This run uses the IHP SG13G2 PDK with a modified .lib file. The gates' delay, capacitance and power values were changed, so the results differ from those of the original IHP SG13G2. The other PDK files (.lef, .gds, wire RC) are unchanged.

File: src/rtl/mem_stage_ctrl.sv
// Memory-stage controller: drives a req/ack data memory, stalls the pipe while an
// access is outstanding, resolves branch/JAL/JR redirects and generates the flush.
//
//   state  | meaning
//   S_IDLE | no access outstanding; accepts a live load/store from EX/MEM
//   S_WAIT | dm_req held, waiting for dm_ack or the timeout to expire
module mem_stage_ctrl #(
  parameter int AW        = 16,
  parameter int DW        = 16,
  parameter int FLUSH_LEN = 2,
  parameter int TIMEOUT   = 15
) (
  input  logic          clk,
  input  logic          rst_n,
  input  logic          valid_in,
  input  logic          mem_re,
  input  logic          mem_we,
  input  logic [AW-1:0] addr,
  input  logic [DW-1:0] wdata,
  input  logic          zr,
  input  logic          ne,
  input  logic          ov,
  input  logic          br,
  input  logic [2:0]    br_cond,
  input  logic          jal,
  input  logic          jr,
  input  logic [AW-1:0] br_target,
  input  logic [AW-1:0] jal_target,
  input  logic [AW-1:0] jr_target,
  output logic          dm_req,
  output logic          dm_we,
  output logic [AW-1:0] dm_addr,
  output logic [DW-1:0] dm_wdata,
  input  logic [DW-1:0] dm_rdata,
  input  logic          dm_ack,
  output logic [DW-1:0] rdata,
  output logic          rdata_vld,
  output logic          stall,
  output logic          branch,
  output logic [AW-1:0] branch_addr,
  output logic          flush,
  output logic          mem_err
);

  localparam int FW = $clog2(FLUSH_LEN + 1);
  localparam int TW = $clog2(TIMEOUT + 1);
  localparam logic [FW-1:0] FLUSH_LOAD = FW'(FLUSH_LEN);
  localparam logic [TW-1:0] TMO_LAST   = TW'(TIMEOUT - 1);

  typedef enum logic {S_IDLE, S_WAIT} state_t;

  state_t        state_q, state_d;
  logic          dm_req_q, dm_req_d;
  logic          dm_we_q, dm_we_d;
  logic [AW-1:0] dm_addr_q, dm_addr_d;
  logic [DW-1:0] dm_wdata_q, dm_wdata_d;
  logic [DW-1:0] rdata_q, rdata_d;
  logic          rdata_vld_q, rdata_vld_d;
  logic [FW-1:0] flush_cnt_q, flush_cnt_d;
  logic [TW-1:0] tmo_cnt_q, tmo_cnt_d;
  logic          mem_err_q, mem_err_d;

  logic          flush_c;
  logic          act;
  logic          stall_c;
  logic          cond_true;
  logic          branch_c;

  assign flush_c = (flush_cnt_q != '0);
  assign act     = valid_in & ~flush_c;

  always_comb begin
    cond_true = 1'b0;
    case (br_cond)
      3'b000:  cond_true = ~zr;
      3'b001:  cond_true = zr;
      3'b010:  cond_true = ~(zr | ne);
      3'b011:  cond_true = ne;
      3'b100:  cond_true = ~ne;
      3'b101:  cond_true = ne | zr;
      3'b110:  cond_true = ov;
      default: cond_true = 1'b1;
    endcase
  end

  always_comb begin
    state_d     = state_q;
    dm_req_d    = dm_req_q;
    dm_we_d     = dm_we_q;
    dm_addr_d   = dm_addr_q;
    dm_wdata_d  = dm_wdata_q;
    rdata_d     = rdata_q;
    rdata_vld_d = 1'b0;
    tmo_cnt_d   = tmo_cnt_q;
    mem_err_d   = mem_err_q;
    stall_c     = 1'b0;
    case (state_q)
      S_IDLE: begin
        if (act & (mem_re | mem_we)) begin
          stall_c    = 1'b1;
          state_d    = S_WAIT;
          dm_req_d   = 1'b1;
          dm_we_d    = mem_we;
          dm_addr_d  = addr;
          dm_wdata_d = wdata;
          tmo_cnt_d  = '0;
        end
      end
      S_WAIT: begin
        if (dm_ack) begin
          state_d  = S_IDLE;
          dm_req_d = 1'b0;
          if (!dm_we_q) begin
            rdata_d     = dm_rdata;
            rdata_vld_d = 1'b1;
          end
        end else if (tmo_cnt_q == TMO_LAST) begin
          // this is the TIMEOUT-th unacknowledged cycle: abandon the access
          state_d   = S_IDLE;
          dm_req_d  = 1'b0;
          mem_err_d = 1'b1;
          if (!dm_we_q) begin
            rdata_d     = '0;
            rdata_vld_d = 1'b1;
          end
        end else begin
          stall_c   = 1'b1;
          tmo_cnt_d = tmo_cnt_q + TW'(1);
        end
      end
      default: state_d = S_IDLE;
    endcase
  end

  // a redirect sharing a slot with a memory access resolves when the access completes
  assign branch_c = act & ~stall_c & (jal | jr | (br & cond_true));

  always_comb begin
    flush_cnt_d = flush_cnt_q;
    if (flush_c) begin
      flush_cnt_d = flush_cnt_q - FW'(1);
    end else if (branch_c) begin
      flush_cnt_d = FLUSH_LOAD;
    end
  end

  always_ff @(posedge clk or negedge rst_n) begin
    if (!rst_n) begin
      state_q     <= S_IDLE;
      dm_req_q    <= 1'b0;
      dm_we_q     <= 1'b0;
      dm_addr_q   <= '0;
      dm_wdata_q  <= '0;
      rdata_q     <= '0;
      rdata_vld_q <= 1'b0;
      flush_cnt_q <= '0;
      tmo_cnt_q   <= '0;
      mem_err_q   <= 1'b0;
    end else begin
      state_q     <= state_d;
      dm_req_q    <= dm_req_d;
      dm_we_q     <= dm_we_d;
      dm_addr_q   <= dm_addr_d;
      dm_wdata_q  <= dm_wdata_d;
      rdata_q     <= rdata_d;
      rdata_vld_q <= rdata_vld_d;
      flush_cnt_q <= flush_cnt_d;
      tmo_cnt_q   <= tmo_cnt_d;
      mem_err_q   <= mem_err_d;
    end
  end

  assign dm_req      = dm_req_q;
  assign dm_we       = dm_we_q;
  assign dm_addr     = dm_addr_q;
  assign dm_wdata    = dm_wdata_q;
  assign rdata       = rdata_q;
  assign rdata_vld   = rdata_vld_q;
  assign flush       = flush_c;
  assign mem_err     = mem_err_q;
  assign stall       = rst_n & stall_c;
  assign branch      = rst_n & branch_c;
  assign branch_addr = jal ? jal_target : (jr ? jr_target : br_target);

endmodule
File: config.mk
export PLATFORM = ihp-sg13g2
export DESIGN_NAME = mem_stage_ctrl
export DESIGN_NICKNAME = d
export VERILOG_FILES = /design/src/rtl/mem_stage_ctrl.sv
export SDC_FILE = /design/constraint.sdc
export NUM_CORES = 1
export LEC_CHECK = 0
export BUFFER_PORTS_ARGS = -buffer_cell sg13g2_buf_2
export CORE_MARGIN = 24
export CORE_UTILIZATION = 40
export CTS_CLUSTER_SIZE = 6
export DETAILED_ROUTE_END_ITERATION = 10
export LIB_FILES = /design/modified/sg13g2_stdcell_typ_1p20V_25C.lib
export PLACE_DENSITY = 0.84
export SLEW_MARGIN = 40
export SYNTH_ARGS = -nofsm -noshare
export SYNTH_HDL_FRONTEND = slang
export SYNTH_SLANG_ARGS = --single-unit
File: constraint.sdc
create_clock -name clk -period 1.9 [get_ports clk]
set_clock_uncertainty 0.1 [all_clocks]
set_input_delay 0.19 -clock clk [delete_from_list [all_inputs] [get_ports clk]]
set_output_delay 0.19 -clock clk [all_outputs]
set_load 0.02 [all_outputs]
File: ihp-sg13g2_excerpts/config.mk
# Excerpt of ihp-sg13g2/config.mk
# A value set with ?= is a default, which the design's own settings replace.
export DONT_USE_CELLS += \
sg13g2_lgcp_1 \
sg13g2_sighold \
sg13g2_slgcp_1 \
sg13g2_dfrbp_2
export CORE_MARGIN ?= 17.5
export PLACE_DENSITY ?= 0.65
export MIN_ROUTING_LAYER    ?= Metal2
export MAX_ROUTING_LAYER    ?= Metal5
File: ihp-sg13g2_excerpts/tech.lef
# Excerpt of ihp-sg13g2/lef/sg13g2_tech.lef
LAYER Metal2
  TYPE ROUTING ;
  DIRECTION VERTICAL ;
  PITCH 0.48 ;
  WIDTH 0.20 ;
END Metal2
LAYER Metal3
  TYPE ROUTING ;
  DIRECTION HORIZONTAL ;
  PITCH 0.42 ;
  WIDTH 0.20 ;
END Metal3
LAYER Metal4
  TYPE ROUTING ;
  DIRECTION VERTICAL ;
  PITCH 0.48 ;
  WIDTH 0.20 ;
END Metal4
LAYER Metal5
  TYPE ROUTING ;
  DIRECTION HORIZONTAL ;
  PITCH 0.42 ;
  WIDTH 0.20 ;
END Metal5
# Excerpt of ihp-sg13g2/lef/sg13g2_stdcell.lef
SITE CoreSite
  CLASS CORE ;
  SIZE 0.48 BY 3.78 ;
END CoreSite
File: ihp-sg13g2_excerpts/setRC.tcl
# Excerpt of ihp-sg13g2/setRC.tcl
# kohm/um and pF/um, for estimates until the routed wires are extracted.
set_layer_rc -layer Metal2 -resistance 2.53519E-03 -capacitance 1.69121E-04
set_layer_rc -layer Metal3 -resistance 1.54329E-03 -capacitance 1.82832E-04
set_layer_rc -layer Metal4 -resistance 6.31424E-04 -capacitance 1.66454E-04
set_layer_rc -layer Metal5 -resistance 6.84051E-04 -capacitance 8.57431E-05
set_wire_rc -signal -resistance 2.07259E-03 -capacitance 1.73072E-04
set_wire_rc -clock -resistance 2.48603E-03 -capacitance 1.44812E-04
File: ihp-sg13g2_excerpts/modified/cells.lib
/* modified .lib (not the original values) */
/* An excerpt, not the whole library; the values are the modified ones that the flow read. Cells:
   for some kinds of gate, the type with the most total area after synthesis of run 1. Some cells of
   the worst setup path after synthesis of run 1 are included. Delay tables are given for some arcs
   of that path, cut to the rows and columns near its slews and loads. Where several tables fit an
   arc's edges, the slowest sets its delay; tables that set no delay on this path are left out.
   Further tables are examples, with their first few index points only. Everything else is left out.
   */
/* /design/modified/sg13g2_stdcell_typ_1p20V_25C.lib (modified) */
library (sg13g2_stdcell_typ_1p20V_25C) {
  delay_model : table_lookup;
  capacitive_load_unit (1,pf);
  leakage_power_unit : "1pW";
  time_unit : "1ns";
  voltage_unit : "1V";
  nom_voltage : 1.2;
  power_lut_template (POWER_7x7ds1) {
    variable_1 : input_transition_time;
    variable_2 : total_output_net_capacitance;
  }
  lu_table_template (TIMING_DELAY_7x7ds1) {
    variable_1 : input_net_transition;
    variable_2 : total_output_net_capacitance;
  }
  power_lut_template (passive_POWER_7x1ds1) {
    variable_1 : input_transition_time;
  }
  cell (sg13g2_a21o_1) {
    area : 12.7008;
    pin (X) {
      direction : "output";
      function : "((A1*A2)+B1)";
      timing () {
        related_pin : "A1";
        timing_sense : positive_unate;
        timing_type : combinational;
        when : "!B1";
        cell_rise (TIMING_DELAY_7x7ds1) {
          index_1 ("0.0186, 0.0966, 0.174");
          index_2 ("0.001, 0.0234, 0.039");
          values ( \
            "0.125191, 0.234763, 0.302983", \
            "0.180797, 0.290561, 0.358749", \
            "0.220204, 0.331709, 0.39995" \
          );
        }
      }
    }
    pin (A1) {
      direction : "input";
      capacitance : 0.00211971;
      rise_capacitance : 0.00211378;
      fall_capacitance : 0.00212565;
    }
    pin (A2) {
      direction : "input";
      capacitance : 0.00218973;
      rise_capacitance : 0.00222408;
      fall_capacitance : 0.00215536;
    }
    pin (B1) {
      direction : "input";
      capacitance : 0.00205267;
      rise_capacitance : 0.00210285;
      fall_capacitance : 0.0020025;
    }
  }
  cell (sg13g2_a21oi_1) {
    area : 9.072;
    cell_leakage_power : 220.941;
    pin (Y) {
      direction : "output";
      function : "!((A1*A2)+B1)";
    }
    pin (A1) {
      direction : "input";
      capacitance : 0.00235086;
      rise_capacitance : 0.00232902;
      fall_capacitance : 0.0023727;
    }
    pin (A2) {
      direction : "input";
      capacitance : 0.0023786;
      rise_capacitance : 0.00241474;
      fall_capacitance : 0.00234246;
    }
    pin (B1) {
      direction : "input";
      capacitance : 0.00224507;
      rise_capacitance : 0.00230006;
      fall_capacitance : 0.00219008;
    }
  }
  cell (sg13g2_and2_1) {
    area : 9.072;
    cell_leakage_power : 283.477;
    pin (X) {
      direction : "output";
      function : "(A*B)";
      timing () {
        related_pin : "A";
        timing_sense : positive_unate;
        timing_type : combinational;
        cell_rise (TIMING_DELAY_7x7ds1) {
          index_1 ("0.0186, 0.0966");
          index_2 ("0.001, 0.0234");
          values ( \
            "0.104087, 0.212079", \
            "0.154625, 0.264145" \
          );
        }
      }
    }
    pin (A) {
      direction : "input";
      capacitance : 0.00185607;
      rise_capacitance : 0.00185739;
      fall_capacitance : 0.00185474;
    }
    pin (B) {
      direction : "input";
      capacitance : 0.00185137;
      rise_capacitance : 0.00189033;
      fall_capacitance : 0.0018124;
    }
  }
  cell (sg13g2_buf_1) {
    area : 7.2576;
    cell_leakage_power : 184.229;
    pin (X) {
      direction : "output";
      function : "A";
      timing () {
        related_pin : "A";
        timing_sense : positive_unate;
        timing_type : combinational;
        cell_rise (TIMING_DELAY_7x7ds1) {
          index_1 ("0.0186, 0.0966");
          index_2 ("0.001, 0.0234, 0.039");
          values ( \
            "0.0859826, 0.199495, 0.274881", \
            "0.143546, 0.258164, 0.333674" \
          );
        }
      }
    }
    pin (A) {
      direction : "input";
      capacitance : 0.00187861;
      rise_capacitance : 0.00190297;
      fall_capacitance : 0.00185426;
    }
  }
  cell (sg13g2_dfrbpq_1) {
    area : 48.9888;
    cell_leakage_power : 474.78;
    pin (Q) {
      direction : "output";
      function : "IQ";
      timing () {
        related_pin : "CLK";
        timing_sense : non_unate;
        timing_type : rising_edge;
        cell_rise (TIMING_DELAY_7x7ds1) {
          index_1 ("0.0186, 0.0966, 0.174");
          index_2 ("0.001, 0.0234");
          values ( \
            "0.201642, 0.285807", \
            "0.250109, 0.335016", \
            "0.283222, 0.367973" \
          );
        }
      }
    }
    pin (CLK) {
      direction : "input";
      capacitance : 0.00249271;
      rise_capacitance : 0.00267242;
      fall_capacitance : 0.00228306;
      internal_power () {
        rise_power (passive_POWER_7x1ds1) {
          index_1 ("0.0186, 0.0966, 0.174");
          values ( \
            "0.0149132, 0.0143917, 0.0144273" \
          );
        }
      }
    }
    pin (D) {
      direction : "input";
      capacitance : 0.00127766;
      rise_capacitance : 0.00126858;
      fall_capacitance : 0.00128675;
    }
    pin (RESET_B) {
      direction : "input";
      capacitance : 0.00457799;
      rise_capacitance : 0.00458693;
      fall_capacitance : 0.00457054;
    }
    ff (IQ,IQN) {
      clear : "RESET_B'";
      clocked_on : "CLK";
      next_state : "D";
    }
  }
  cell (sg13g2_inv_1) {
    area : 5.4432;
    cell_leakage_power : 106.475;
    pin (Y) {
      direction : "output";
      function : "!(A)";
      timing () {
        related_pin : "A";
        timing_sense : negative_unate;
        timing_type : combinational;
        cell_rise (TIMING_DELAY_7x7ds1) {
          index_1 ("0.0186, 0.0966");
          index_2 ("0.001, 0.0234, 0.039");
          values ( \
            "0.0213873, 0.0882928, 0.133262", \
            "0.0414267, 0.132474, 0.179236" \
          );
        }
      }
    }
    pin (A) {
      direction : "input";
      capacitance : 0.00237998;
      rise_capacitance : 0.00242294;
      fall_capacitance : 0.00233704;
    }
  }
  cell (sg13g2_mux2_1) {
    area : 18.144;
    cell_leakage_power : 302.997;
    pin (X) {
      direction : "output";
      function : "(!S*A0)+(S*A1)";
      timing () {
        related_pin : "A0";
        timing_sense : positive_unate;
        timing_type : combinational;
        cell_rise (TIMING_DELAY_7x7ds1) {
          index_1 ("0.0186, 0.0966");
          index_2 ("0.001, 0.0234, 0.039");
          values ( \
            "0.0715415, 0.135491, 0.175688", \
            "0.103701, 0.167952, 0.208236" \
          );
        }
      }
      internal_power () {
        related_pin : "S";
        rise_power (POWER_7x7ds1) {
          index_1 ("0.0186, 0.0966");
          index_2 ("0.001, 0.0234");
          values ( \
            "0.0160659, 0.0167395", \
            "0.0159042, 0.0165437" \
          );
        }
      }
    }
    pin (A0) {
      direction : "input";
      capacitance : 0.00269713;
      rise_capacitance : 0.00273832;
      fall_capacitance : 0.00265594;
    }
    pin (A1) {
      direction : "input";
      capacitance : 0.00279807;
      rise_capacitance : 0.00283909;
      fall_capacitance : 0.00275705;
    }
    pin (S) {
      direction : "input";
      capacitance : 0.0048988;
      rise_capacitance : 0.00494369;
      fall_capacitance : 0.00485391;
    }
  }
  cell (sg13g2_nand2_1) {
    area : 7.2576;
    cell_leakage_power : 129.181;
    pin (Y) {
      direction : "output";
      function : "!(A*B)";
      timing () {
        related_pin : "B";
        timing_sense : negative_unate;
        timing_type : combinational;
        cell_fall (TIMING_DELAY_7x7ds1) {
          index_1 ("0.0186, 0.0966");
          index_2 ("0.001, 0.0234");
          values ( \
            "0.0413719, 0.151247", \
            "0.0704394, 0.194771" \
          );
        }
      }
    }
    pin (A) {
      direction : "input";
      capacitance : 0.0026262;
      rise_capacitance : 0.00266415;
      fall_capacitance : 0.00258824;
    }
    pin (B) {
      direction : "input";
      capacitance : 0.00271009;
      rise_capacitance : 0.00281739;
      fall_capacitance : 0.00260278;
    }
  }
  cell (sg13g2_nor2b_1) {
    area : 9.072;
    cell_leakage_power : 165.428;
    pin (Y) {
      direction : "output";
      function : "!(A+!B_N)";
    }
    pin (A) {
      direction : "input";
      capacitance : 0.00233878;
      rise_capacitance : 0.0023979;
      fall_capacitance : 0.00227966;
    }
    pin (B_N) {
      direction : "input";
      capacitance : 0.00181274;
      rise_capacitance : 0.0018369;
      fall_capacitance : 0.00178859;
    }
  }
  cell (sg13g2_nor2b_2) {
    area : 12.7008;
    pin (Y) {
      direction : "output";
      function : "!(A+!B_N)";
      timing () {
        related_pin : "B_N";
        timing_sense : positive_unate;
        timing_type : combinational;
        cell_rise (TIMING_DELAY_7x7ds1) {
          index_1 ("0.0186, 0.0966, 0.174");
          index_2 ("0.001, 0.0468");
          values ( \
            "0.13669, 0.372329", \
            "0.202856, 0.438701", \
            "0.246784, 0.484009" \
          );
        }
      }
    }
    pin (A) {
      direction : "input";
      capacitance : 0.00453732;
      rise_capacitance : 0.00466238;
      fall_capacitance : 0.00441226;
    }
    pin (B_N) {
      direction : "input";
      capacitance : 0.00214438;
      rise_capacitance : 0.00218002;
      fall_capacitance : 0.00210874;
    }
  }
  cell (sg13g2_nor3_1) {
    area : 9.072;
    pin (Y) {
      direction : "output";
      function : "!(A+B+C)";
      timing () {
        related_pin : "A";
        timing_sense : negative_unate;
        timing_type : combinational;
        cell_rise (TIMING_DELAY_7x7ds1) {
          index_1 ("0.0186, 0.0966");
          index_2 ("0.001, 0.0234");
          values ( \
            "0.133574, 0.479547", \
            "0.178072, 0.527192" \
          );
        }
      }
    }
    pin (A) {
      direction : "input";
      capacitance : 0.00240878;
      rise_capacitance : 0.0023761;
      fall_capacitance : 0.00244146;
    }
    pin (B) {
      direction : "input";
      capacitance : 0.00241781;
      rise_capacitance : 0.00241012;
      fall_capacitance : 0.0024255;
    }
    pin (C) {
      direction : "input";
      capacitance : 0.00231901;
      rise_capacitance : 0.00238094;
      fall_capacitance : 0.00225707;
    }
  }
  cell (sg13g2_o21ai_1) {
    area : 9.072;
    cell_leakage_power : 179.829;
    pin (Y) {
      direction : "output";
      function : "!((A1+A2)*B1)";
      timing () {
        related_pin : "A1";
        timing_sense : negative_unate;
        timing_type : combinational;
        cell_rise (TIMING_DELAY_7x7ds1) {
          index_1 ("0.0186, 0.0966");
          index_2 ("0.001, 0.0234, 0.039");
          values ( \
            "0.117641, 0.393584, 0.582532", \
            "0.167813, 0.450616, 0.640063" \
          );
        }
      }
      internal_power () {
        related_pin : "B1";
        rise_power (POWER_7x7ds1) {
          index_1 ("0.0186, 0.0966");
          index_2 ("0.001, 0.0234, 0.039");
          values ( \
            "0.00322788, 0.00420673, 0.0041922", \
            "0.00293556, 0.00375687, 0.00383114" \
          );
        }
      }
    }
    pin (A1) {
      direction : "input";
      capacitance : 0.00236009;
      rise_capacitance : 0.00242493;
      fall_capacitance : 0.00229524;
    }
    pin (A2) {
      direction : "input";
      capacitance : 0.00233842;
      rise_capacitance : 0.00246928;
      fall_capacitance : 0.00220756;
    }
    pin (B1) {
      direction : "input";
      capacitance : 0.00224674;
      rise_capacitance : 0.00230973;
      fall_capacitance : 0.00218375;
    }
  }
  cell (sg13g2_or2_1) {
    area : 9.072;
    cell_leakage_power : 190.726;
    pin (X) {
      direction : "output";
      function : "(A+B)";
      timing () {
        related_pin : "A";
        timing_sense : positive_unate;
        timing_type : combinational;
        cell_rise (TIMING_DELAY_7x7ds1) {
          index_1 ("0.0186, 0.0966");
          index_2 ("0.001, 0.0234");
          values ( \
            "0.0603124, 0.130905", \
            "0.100078, 0.17123" \
          );
        }
      }
    }
    pin (A) {
      direction : "input";
      capacitance : 0.00251812;
      rise_capacitance : 0.00250849;
      fall_capacitance : 0.00252775;
    }
    pin (B) {
      direction : "input";
      capacitance : 0.00234306;
      rise_capacitance : 0.00239594;
      fall_capacitance : 0.00229018;
    }
  }
}
(results with the modified .lib)
Yosys cells after proc, flatten, opt, wreduce, memory -nomap -nowiden
Cells that the tools add are included.

operators by class
  $add $sub $neg = 2
  multiply operators = 0
  div/mod/pow operators = 0
  $lt $le $gt $ge = 0
  equality and inequality tests = 11
  shifts and indexed selects = 0
  muxes and demuxes = 25
  bitwise operators = 19
  reduce and logical (&&, ||, !) cells = 9

operators by type and width
  kind                                                                    count
  16-bit 2-to-1 mux                                                       6
  4-bit 2-to-1 mux                                                        3
  1-bit 2-to-1 mux                                                        10
  3-bit equality test (second input constant)                             3
  3-bit AND reduction                                                     3
  1-bit NOT                                                               8
  4-bit one-hot mux with 2 select lines                                   1
  1-bit bitwise AND                                                       7
  1-bit one-hot mux with 7 select lines                                   1
  3-bit by 2-bit equality test with 1-bit output (second input constant)  2
  2-bit != test (second input constant)                                   3
  2-bit nonzero test                                                      3
  4-bit by 1-bit adder with 4-bit output (second input constant)          1
  4-bit equality test (second input constant)                             1
  2-bit 2-to-1 mux                                                        2
  1-bit OR                                                                4
  1-bit one-hot mux with 2 select lines                                   2
  2-bit AND reduction                                                     2
  3-bit by 1-bit equality test with 1-bit output (second input constant)  1
  3-bit logical NOT                                                       1
  3-bit by 2-bit != test with 1-bit output (second input constant)        1
  2-bit by 1-bit subtractor with 2-bit output (second input constant)     1

word-level totals
  flip-flop bits (word level) = 59
  bits in latches = 0
  RAM bits = 0
  bits in read-only memories = 0
  input bits = 111
  output and inout port bits = 71
  word-level logic and storage cells = 76
  memories kept = 0

Depth between registers and ports, before layout
Gate-level depths: netlist of run 1.

  word-level depth = 11
  mapped depth = 6
  depth with buffers taken out = 4

Worst setup path before layout of run 1
OpenSTA, ideal clock, no wires.

  path kind = register to output
  from = register tmo_cnt_q[1]
  to = output branch
  arrival time = 1300 ps
  data required time = 1610 ps
  setup slack = 310 ps
  cell stages (with the launch flop) = 5
  buffers on the path = 0
  cell sequence = dfrbpq_1 nor2b_2 a21o_1 nand2_1 nor3_1

between the ends
  longest elaborated chain between the ends = 8

RTL lines
  element                                line  RTL
  start, declared                        60    logic [TW-1:0] tmo_cnt_q, tmo_cnt_d;
  start signal, assigned                 168   tmo_cnt_q <= tmo_cnt_d;
  4-bit equality test                    117   end else if (tmo_cnt_q == TMO_LAST) begin
  1-bit 2-to-1 mux                       117
  1-bit 2-to-1 mux                       110   if (dm_ack) begin
  1-bit one-hot mux with 2 select lines  97    case (state_q)
  via stall_c                            65    logic stall_c;
  1-bit NOT                              136   assign branch_c = act & ~stall_c & (jal | jr | (br & cond_true));
  1-bit bitwise AND (2 in series)        136
  1-bit bitwise AND                      182   assign branch = rst_n & branch_c;
  end, declared                          39    output logic branch,

The timed path passes the listed nets, and every way through them passes these cells.

Worst setup path in the final report of run 1
Ends and elaborated chain as after synthesis.

Cells and area after synthesis of run 1, for the excerpt's cell types
instances and area
  cell type         count  total area (um^2)
  dfrbpq_1          59     2890.3
  mux2_1            42     762.0
  o21ai_1           25     226.8
  and2_1            20     181.4
  nor2b_1           19     172.4
  nand2_1           22     159.7
  a21oi_1           16     145.2
  buf_1             11     79.8
  inv_1             7      38.1
  nor3_1            3      27.2
  or2_1             2      18.1
  a21o_1            1      12.7
  nor2b_2           1      12.7
  other types (16)  33     469.9
  all cells         261    5196.4

Slew, load and delay along the worst setup path after synthesis of run 1
OpenSTA, ideal clock, no wires.

start of the path
  path kind = register to output
  clock arrival at the launching flip-flop = 0.0000 ns

arc by arc
  cell type  arc     edges       input slew (ns)  fanout  output load (pF)  cell delay (ns)
  dfrbpq_1   CLK->Q  rise->rise  0.0000           6       0.0155            0.2444
  nor2b_2    B_N->Y  rise->rise  0.0939           4       0.0117            0.2556
  a21o_1     A1->X   rise->rise  0.1281           3       0.0077            0.2300
  nand2_1    B->Y    rise->fall  0.0754           4       0.0078            0.0988
  nor3_1     A->Y    fall->rise  0.0909           1       0.0200            0.4708

end of the path
  arrival time = 1.2996 ns
  data required time = 1.6100 ns
  setup slack = 0.3104 ns

(results with the modified .lib)
==> flow_summary.json, run 1 <==
{
  "cts_buffer_depth": 2,
  "p_comb_frac": 0.315,
  "synth_nets": 372,
  "grt_pass1_vias": 3104,
  "report.final.slew_viol_count": 0,
  "post-route-min-period_ns": 2.06,
  "die_y_um": 162,
  "fin_crit_sh": 1.08,
  "max_freq_mhz": 486,
  "grt_first_pass_wirelength_mm": 24.0,
  "seqCellArea_um2": 2900,
  "cpPeakStageDelay_ns": 0.25,
  "antenna_found_initial": 0,
  "ys.flop_type": "dfrbpq_1",
  "die_area_um2": 26200,
  "n_tap_cell": 0,
  "num-fill-cells": 565,
  "final_antenna_net_count": 0,
  "swShare": 0.206,
  "syn_inst": 261,
  "slew_headroom": 0.869,
  "hpwl_mm": 12.5,
  "cp_cell_sequence": "nor2b_2 -> a21o_1 -> nand2_2 -> nor3_2 -> buf_8",
  "yosys-top-cells-area": "dfrbpq_1 56%, mux2_1 15%, o21ai_1 4.4%",
  "synth.most_common_cell": "dfrbpq_1",
  "leakagePower_nw": 412,
  "syn_area_per_cell_um2": 19.9,
  "hold_viol_final": 0,
  "timing.final.ws_setup_ns": -0.156,
  "slowest_stage": "dfrbpq_2",
  "syn_to_final_growth_pct": 61.6,
  "crit_start": "tmo_cnt_q[1]",
  "cts_tree": "done",
  "r2r_start": "tmo_cnt_q[1]",
  "vias": 2888,
  "seq_area_frac_synth": 0.556,
  "fin_area_um2": 8400,
  "overflow": 0,
  "worst_setup_path_start_kind": "flip-flop",
  "switching_power_mw": 1.37,
  "cp.required_ns": 1.61,
  "cts_max_level": 4,
  "synth_common_cells": "59 x dfrbpq_1, 42 x mux2_1, 25 x o21ai_1",
  "path_clk_slew_ns": 0.06,
  "grt_max_degree": 17,
  "clk_latency_ns": 0.57,
  "crit_type": "reg -> out",
  "cap_violations": 0,
  "viasPerCell": 5.30,
  "pwr-share-seq": 0.531,
  "setup_tns_ns": -0.254,
  "grt_util_all_layers": 0.0856,
  "portBuffers": 181,
  "drtIter0Drc": 158,
  "rsz0062_at_grt": "yes",
  "pwr-share-clk": 0.153,
  "hold_start": "dm_ack",
  "power_mw": 6.64,
  "cts_made_buffers": 17,
  "yosys_register_bits": 59,
  "core_area_um2": 12500,
  "final_core_util": 0.674,
  "ioPinCount": 182,
  "endpoint_kind": "output pin",
  "die_x_um": 162,
  "multi_input_area_um2": 2090,
  "num_antenna_cells": 0,
  "setup_violations": 2,
  "placed_cell_area_um2": 6920,
  "drtPass1Iterations": 4,
  "hold_path.class": "in -> reg",
  "irDropWorstVdd_mv": 9.30,
  "ys_types": 29,
  "start_util": 0.417,
  "syn_area_um2": 5200,
  "yosys_warnings": 1,
  "outcome": "complete, but fails checks",
  "rows": 29,
  "cts-root-buf": "buf_4",
  "synth_top_area_frac": 0.556,
  "cellPowerDensity_nw_per_um2": 791,
  "drive_gt1_frac": 0.415,
  "internal_power_mw": 5.27,
  "wl_per_cell_um": 31.0,
  "cp_top_family": "simple AND/OR/NAND/NOR gates",
  "cts_sinks": 59,
  "routed_wl_mm": 16.9,
  "globalplace.congestion": 0.621,
  "drc": 0,
  "drv_fanout": 1,
  "yosysTopAreaCell": "dfrbpq_1",
  "design.final.nets": 653,
  "violations": "fanout limit, setup timing",
  "worstPathArrival_ns": 1.77,
  "tightest_slew_ns": 0.329,
  "crit_fanout": 4,
  "critPathBufInv": 1
}
==> state kept, by name, indices dropped and copies added (netlist names) <==
signal	cells
tmo_cnt_q	4
state_q	1
rdata_vld	1
dm_we	1
flush_cnt_q	2
rdata	16
dm_wdata	16
mem_err	1
dm_req	1
dm_addr	16
==> kinds of logic (layout without fill, tap and decap cells) <==
logic type	count (synthesis)	count (layout)	synth area share
DFF	59	59	0.556
AOI/OAI and AO/OA	46	46	0.0838
muxes	49	49	0.174
buffers and inverters	23	307	0.0433
and+or+nand+nor	84	84	0.143
==> power groups by stage <==
stage | sequential, mW | clock (mW) | combinational, mW
6_report | 3.53 | 1.02 | 2.09
5_1_grt | 3.58 | 1.09 | 2.22
4_1_cts | 3.51 | 1.03 | 2.01
3_5_place_dp | 3.55 | 0 | 1.89
3_3_place_gp | 3.53 | 0 | 1.85
2_1_floorplan | 3.81 | 0 | 0.923
==> cell usage in the layout, fill, tap and decap left out, types with 2 or more instances in the layout <==
| master | n |
|---|---|
| buf_2 | 181 |
| dfrbpq_1 | 56 |
| dlygate4sd3_1 | 52 |
| mux2_1 | 42 |
| buf_1 | 34 |
| o21ai_1 | 25 |
| buf_8 | 22 |
| nand2_1 | 21 |
| nor2b_1 | 19 |
| and2_1 | 19 |
| a21oi_1 | 16 |
| inv_1 | 12 |
| mux2_2 | 7 |
| buf_4 | 6 |
| nand2b_1 | 4 |
| nand4_1 | 3 |
| nor2_1 | 3 |
| nand3_1 | 3 |
| dfrbpq_2 | 3 |
| or2_1 | 2 |
| a22oi_1 | 2 |
| nor3_2 | 2 |
| nor3_1 | 2 |
==> what timing repair did <==
action / 4_1_cts / 5_1_grt
gates resized for setup: 10 / 15
hold buffers: 51 / 1
gates cloned: 0 / 0
pin swaps: 6 / 5
setup buffers: 8 / 3
endpoints found under the hold margin: 51 / 1
setup endpoints to repair: 2 / 49
==> per-layer routing <==
layer | share of wire | vias up | GRT usage | wire length [um]
Metal3 | 0.49 | 36 | 0.148 | 8260
Metal2 | 0.50 | 1337 | 0.200 | 8520
Metal5 | 0 | - | 0 | 0
Metal4 | 0.0057 | 0 | 0 | 96
Metal1 | - | 1515 | - | -
==> area by class of cell <==
| class | count | share of cell area |
|---|---|---|
| timing repair buffer | 278 | 0.351 |
| sequential | 59 | 0.345 |
| multi-input combinational | 179 | 0.249 |
| clock buffer | 17 | 0.0467 |
| inverter | 7 | 0.00454 |
| clock inverter | 5 | 0.00324 |
==> path summary, 6_finish.rpt <==
check / to / cells after the start / slack [ns]
min: mem_err / 4 / 0.04
min in group asynchronous: dm_addr[2] / 2 / 0.10
max reg2reg: rdata[6] / 6 / 0.06
min reg2reg: flush_cnt_q[0] / 1 / 0.27
max in group asynchronous: dm_addr[13] / 3 / 1.05
max: branch / 5 / -0.16
==> worst reg2reg max path: cells and delay by family (launching register included) <==
family                 cells  stage delay (ns)
AOI/OAI and AO/OA          1             0.13
buffers and inverters      2             0.50
DFF                        1             0.25
muxes                      1             0.18
and+or+nand+nor            2             0.52
==> per-stage QoR <==
stage	setup WS (ns)	cells	hold WS, ns
2_1_floorplan	0.310	261	0.215
3_3_place_gp	0.173	462	0.251
6_report	-0.156	545	0.0366
3_5_place_dp	0.102	462	0.255
4_1_cts	-0.129	543	-0.0286
5_1_grt	-0.291	545	0.0353
Note: power is estimated with default switching activity, not from simulation.
==> run 2, diff against run 1 <==
--- a/config.mk
+++ b/config.mk
@@ -6,12 +6,14 @@
 export NUM_CORES = 1
 export LEC_CHECK = 0
 export BUFFER_PORTS_ARGS = -buffer_cell sg13g2_buf_2
+export CELL_PAD_IN_SITES_DETAIL_PLACEMENT = 1
+export CELL_PAD_IN_SITES_GLOBAL_PLACEMENT = 1
 export CORE_MARGIN = 24
-export CORE_UTILIZATION = 40
+export CORE_UTILIZATION = 35
 export CTS_CLUSTER_SIZE = 6
 export DETAILED_ROUTE_END_ITERATION = 10
 export LIB_FILES = /design/modified/sg13g2_stdcell_typ_1p20V_25C.lib
-export PLACE_DENSITY = 0.84
+export PLACE_DENSITY = 0.93
 export SLEW_MARGIN = 40
 export SYNTH_ARGS = -nofsm -noshare
 export SYNTH_HDL_FRONTEND = slang
(results with the modified .lib)
==> flow_summary.json, run 2 (synthesis gave the netlist of run 1 again) <==
{
  "outcome": "complete, but fails checks",
  "violations": "fanout limit, setup timing",
  "wl_per_cell_um": 42.0,
  "final_common_cell": "buf_2",
  "p_comb_frac": 0.328,
  "tightest_slew_ns": 0.424,
  "pwr-share-clk": 0.156,
  "cp_top_family": "buffers and inverters",
  "post-route-min-period_ns": 2.21,
  "antenna_found_initial": 0,
  "slew_headroom": 0.831,
  "start_util": 0.365,
  "cap_violations": 0,
  "rsz0062_at_grt": "yes",
  "internal_power_mw": 5.27,
  "overflow": 0,
  "pwr-share-seq": 0.516,
  "fin_crit_sh": 1.16,
  "fin_area_um2": 8410,
  "hold_path.class": "in -> async",
  "cts-root-buf": "buf_4",
  "wl_metal2_mm": 11.1,
  "drc": 0,
  "viasPerCell": 6.01,
  "mostFrequentLayoutCells": "184 x buf_2, 58 x dfrbpq_1, 51 x dlygate4sd3_1",
  "switching_power_mw": 1.69,
  "rows": 31,
  "endpoint_kind": "flip-flop",
  "die_area_um2": 28800,
  "irDropWorstVdd_mv": 11.0,
  "num_antenna_cells": 0,
  "slowest_stage": "nor3_2",
  "cts_sinks": 59,
  "ioPinCount": 182,
  "grt_util_all_layers": 0.0962,
  "grt_first_pass_wirelength_mm": 29.6,
  "cpPeakStageDelay_ns": 0.43,
  "setup_violations": 23,
  "cellPowerDensity_nw_per_um2": 826,
  "path_common_cell": "buf_8",
  "design.final.nets": 656,
  "crit_fanout": 8,
  "cts_tree": "done",
  "portBuffers": 181,
  "hold_viol_final": 0,
  "report.final.slew_viol_count": 0,
  "drtPass1Iterations": 4,
  "leakagePower_nw": 453,
  "die_x_um": 170,
  "wl_metal4_um": 947,
  "core_area_um2": 14200,
  "cts_max_level": 4,
  "grt_pass1_vias": 3396,
  "drtIter0Drc": 278,
  "final_core_util": 0.591,
  "routed_wl_mm": 23.0,
  "crit_type": "reg -> reg",
  "path_clk_slew_ns": 0.07,
  "die_y_um": 170,
  "cts_buffer_depth": 2,
  "worstPathArrival_ns": 2.54,
  "cp_cell_sequence": "nor2b_2 -> buf_2 -> buf_8 -> a21oi_2 -> nor3_2 -> buf_8 -> mux2_1",
  "syn_to_final_growth_pct": 61.9,
  "timing.final.ws_setup_ns": -0.310,
  "vias": 3296,
  "n_tap_cell": 0,
  "cts_made_buffers": 17,
  "cp.required_ns": 2.23,
  "wl_metal3_mm": 11.0,
  "critPathBufInv": 3,
  "globalplace.congestion": 0.627,
  "grt_max_degree": 17,
  "max_freq_mhz": 453,
  "swShare": 0.242,
  "worst_setup_path_start_kind": "flip-flop",
  "drive_gt1_frac": 0.412,
  "hold_ws_ns": 0.0988,
  "placed_cell_area_um2": 6920,
  "clk_latency_ns": 0.59,
  "final_antenna_net_count": 0,
  "hpwl_mm": 14.0,
  "drv_fanout": 1
}
-- run 2: cell types whose count changed in the layout (fill, tap and decap cells not counted) --
cell | previous run | this run
dlygate4sd3_1 | 52 | 51
buf_2 | 181 | 184
dlygate4sd2_1 | 0 | 1
buf_4 | 6 | 5
buf_1 | 34 | 35
dfrbpq_1 | 56 | 58
dfrbpq_2 | 3 | 1
-- run 2: per-layer routing --
metal   up-vias  track usage  part of all wire
Metal5        -            0            0.0010
Metal4        2      0.00266             0.041
Metal3      121        0.166              0.48
Metal2     1656        0.222              0.48
Metal1     1517            -                 -
-- run 2: timing repair --
item,4_1_cts,5_1_grt
resized for setup,6,18
setup buffers,4,9
endpoints found under the hold margin,52,0
hold buffers,52,0
pin swaps,3,4
endpoints found under the setup margin,2,22
-- run 2: through the flow --
stage / setup WS [ns] / total power [mW] / TNS [ns] / cells
2_1_floorplan: 0.310 / 4.73 / 0 / 261
3_3_place_gp: 0.204 / 5.40 / 0 / 461
3_5_place_dp: 0.101 / 5.49 / 0 / 461
4_1_cts: -0.145 / 6.64 / -0.232 / 539
5_1_grt: -0.441 / 7.14 / -7.96 / 548
6_report: -0.310 / 6.95 / -5.13 / 548
-- run 2: path summary, 6_finish.rpt --
kind	startpoint	cells past startpoint	end	slack (ns)
worst max-delay path	tmo_cnt_q[1]	7	rdata[15]	-0.31
min in group clk	jr	4	flush_cnt_q[1]	0.14
worst max register to register	tmo_cnt_q[1]	7	rdata[15]	-0.31
max in group asynchronous	rst_n	3	rdata[10]	1.00
worst min register to register	dm_wdata[14]	1	dm_wdata[14]	0.28
worst min-delay path	rst_n	2	dm_wdata[3]	0.1
-- run 2: power by group through the flow --
stage | clock (mW) | sequential, mW | combinational [mW]
final | 1.08 | 3.59 | 2.28
after floorplan | 0 | 3.81 | 0.923
after CTS | 1.03 | 3.53 | 2.08
after detailed placement | 0 | 3.56 | 1.93
after global routing | 1.14 | 3.62 | 2.38
after global placement | 0 | 3.52 | 1.88
-- run 2: area by class of cell --
cell class | instances | area [um2]
Clock buffer | 17 | 392
Clock inverter | 5 | 27.2
Fill cell | 922 | 5820
Inverter | 7 | 38.1
Multi-Input combinational cell | 179 | 2090
Sequential cell | 59 | 2890
Timing Repair Buffer | 281 | 2970
==> run 3, diff against run 2 <==
--- a/config.mk
+++ b/config.mk
@@ -9,11 +9,11 @@
 export CELL_PAD_IN_SITES_DETAIL_PLACEMENT = 1
 export CELL_PAD_IN_SITES_GLOBAL_PLACEMENT = 1
 export CORE_MARGIN = 24
-export CORE_UTILIZATION = 35
+export CORE_UTILIZATION = 32
 export CTS_CLUSTER_SIZE = 6
 export DETAILED_ROUTE_END_ITERATION = 10
 export LIB_FILES = /design/modified/sg13g2_stdcell_typ_1p20V_25C.lib
-export PLACE_DENSITY = 0.93
+export PLACE_DENSITY = 0.9
 export SLEW_MARGIN = 40
 export SYNTH_ARGS = -nofsm -noshare
 export SYNTH_HDL_FRONTEND = slang
==> constraint.sdc (replaced) <==
create_clock -name clk -period 2 [get_ports clk]
set_clock_uncertainty 0.1 [all_clocks]
set_input_delay 0.2 -clock clk [delete_from_list [all_inputs] [get_ports clk]]
set_output_delay 0.2 -clock clk [all_outputs]
set_load 0.02 [all_outputs]
(results with the modified .lib)
==> flow_summary.json, run 3 (synthesis gave the netlist of run 1 again) <==
{
  "tightest_slew_ns": 0.398,
  "report.final.slew_viol_count": 0,
  "endpoint_kind": "output pin",
  "dp.cells": 461,
  "post-route-min-period_ns": 2.06,
  "num-fill-cells": 1064,
  "rsz0062_at_grt": "yes",
  "clk_latency_ns": 0.57,
  "final_core_util": 0.526,
  "ioPinCount": 182,
  "cts_tree": "done",
  "drtIter0Drc": 294,
  "hold_start": "dm_ack",
  "rrSetupSlack_ns": 0,
  "setup_violations": 3,
  "violations": "fanout limit, setup timing",
  "mostFrequentLayoutCells": "183 x buf_2, 55 x dfrbpq_1, 52 x dlygate4sd3_1",
  "antenna_found_initial": 0,
  "layoutNonFillerInstCount": 545,
  "design.final.nets": 653,
  "globalplace.congestion": 0.611,
  "crit_fanout": 3,
  "r2r_cells": 6,
  "wl_metal2_mm": 11.1,
  "fin_crit_sh": 1.03,
  "max_freq_mhz": 484,
  "r2r-end": "rdata[2]",
  "cts_buffer_depth": 2,
  "leakagePower_nw": 565,
  "die_y_um": 175,
  "wl_metal3_mm": 9.82,
  "cts_made_buffers": 17,
  "crit_type": "reg -> out",
  "drive_gt1_frac": 0.407,
  "drtPass1Iterations": 4,
  "hpwl_mm": 14.2,
  "hold_ws_ns": 0.112,
  "die_area_um2": 30800,
  "overflow": 0,
  "rows": 33,
  "multi_input_area_um2": 2090,
  "wl_metal4_um": 733,
  "num_antenna_cells": 0,
  "routed_wl_mm": 21.6,
  "slew_headroom": 0.841,
  "outcome": "complete, but fails checks",
  "grt_util_all_layers": 0.0937,
  "seqCellArea_um2": 2900,
  "drc": 0,
  "die_x_um": 175,
  "timing.final.ws_setup_ns": -0.0641,
  "portBuffers": 181,
  "hold_path_depth": 4,
  "path_clk_slew_ns": 0.07,
  "worstPathArrival_ns": 1.76,
  "cellPowerDensity_nw_per_um2": 776,
  "syn_to_final_growth_pct": 60.5,
  "hold_viol_final": 0,
  "worst_hold_path.endpoint": "tmo_cnt_q[1]",
  "cp.required_ns": 1.70,
  "n_tap_cell": 0,
  "cts-root-buf": "buf_4",
  "cts_sinks": 59,
  "final_antenna_net_count": 0,
  "cap_violations": 0,
  "final_common_cell": "buf_2",
  "grt_first_pass_wirelength_mm": 30.5,
  "cts_max_level": 4,
  "irDropWorstVdd_mv": 8.63,
  "worst_setup_path_start_kind": "flip-flop",
  "core_area_um2": 15900,
  "vias": 3280,
  "viasPerCell": 6.02,
  "grt_max_degree": 17,
  "start_util": 0.328,
  "wl_per_cell_um": 39.7,
  "r2r_start": "tmo_cnt_q[1]",
  "hold_path.class": "in -> reg",
  "drv_fanout": 1,
  "grt_pass1_vias": 3417
}
run 3: cell count changes in the layout (fill, tap and decap cells not counted), sizes merged:
| cell | delta |
|---|---|
| dlygate4sd2 | -1 |
| buf | -3 |
| dlygate4sd3 | +1 |
run 3: how the worst max path moves through the flow:
stage            startpoint  endpoint  cells after the start
5_1_grt        tmo_cnt_q[1]    branch                      5
3_3_place_gp     br_cond[2]    branch                      6
3_5_place_dp     br_cond[2]    branch                      6
6_report       tmo_cnt_q[1]    branch                      5
4_1_cts        tmo_cnt_q[1]    branch                      5
2_1_floorplan  tmo_cnt_q[1]    branch                      4
run 3: layout make-up:
type	instances	area share
clock inverters	5	0.00326
multi-input cells	179	0.251
repair buffers	278	0.347
clock buffers	17	0.0470
inverters	7	0.00457
flip-flops and latches	59	0.347
run 3: through the flow:
stage	setup TNS, ns	setup WS, ns	area, um2	power [mW]
2_1_floorplan	0	0.400	5200	4.50
3_3_place_gp	0	0.128	6910	5.12
3_5_place_dp	0	0.141	6910	5.21
4_1_cts	-0.0235	-0.0235	8280	6.30
5_1_grt	-1.42	-0.209	8340	6.68
6_report	-0.112	-0.0641	8340	6.47
run 3: what timing repair did:
item / CTS / global route
hold endpoints to repair: 54 / 0
pin swaps: 6 / 3
resized for setup: 7 / 10
setup buffers: 8 / 2
hold buffers: 52 / 0
endpoints found under the setup margin: 2 / 46
run 3: layer usage:
metal / global-route usage / vias to the layer above / part of all wire
Metal4: 0.00117 / 0 / 0.034
Metal1: - / 1512 / -
Metal2: 0.239 / 1666 / 0.51
Metal5: 0 / - / 0
Metal3: 0.145 / 102 / 0.45
run 3: critical path, cell delays in order, from the launching register on:
cell      delay (ns)
dfrbpq_2        0.26
nor2b_2         0.18
a21o_1          0.24
nand2_2         0.10
nor3_2          0.17
buf_8           0.23
run 3: where the power goes:
group          internal [mW]  switching [mW]
clock                  0.659           0.361
combinational           1.14           0.897
sequential              3.16           0.250
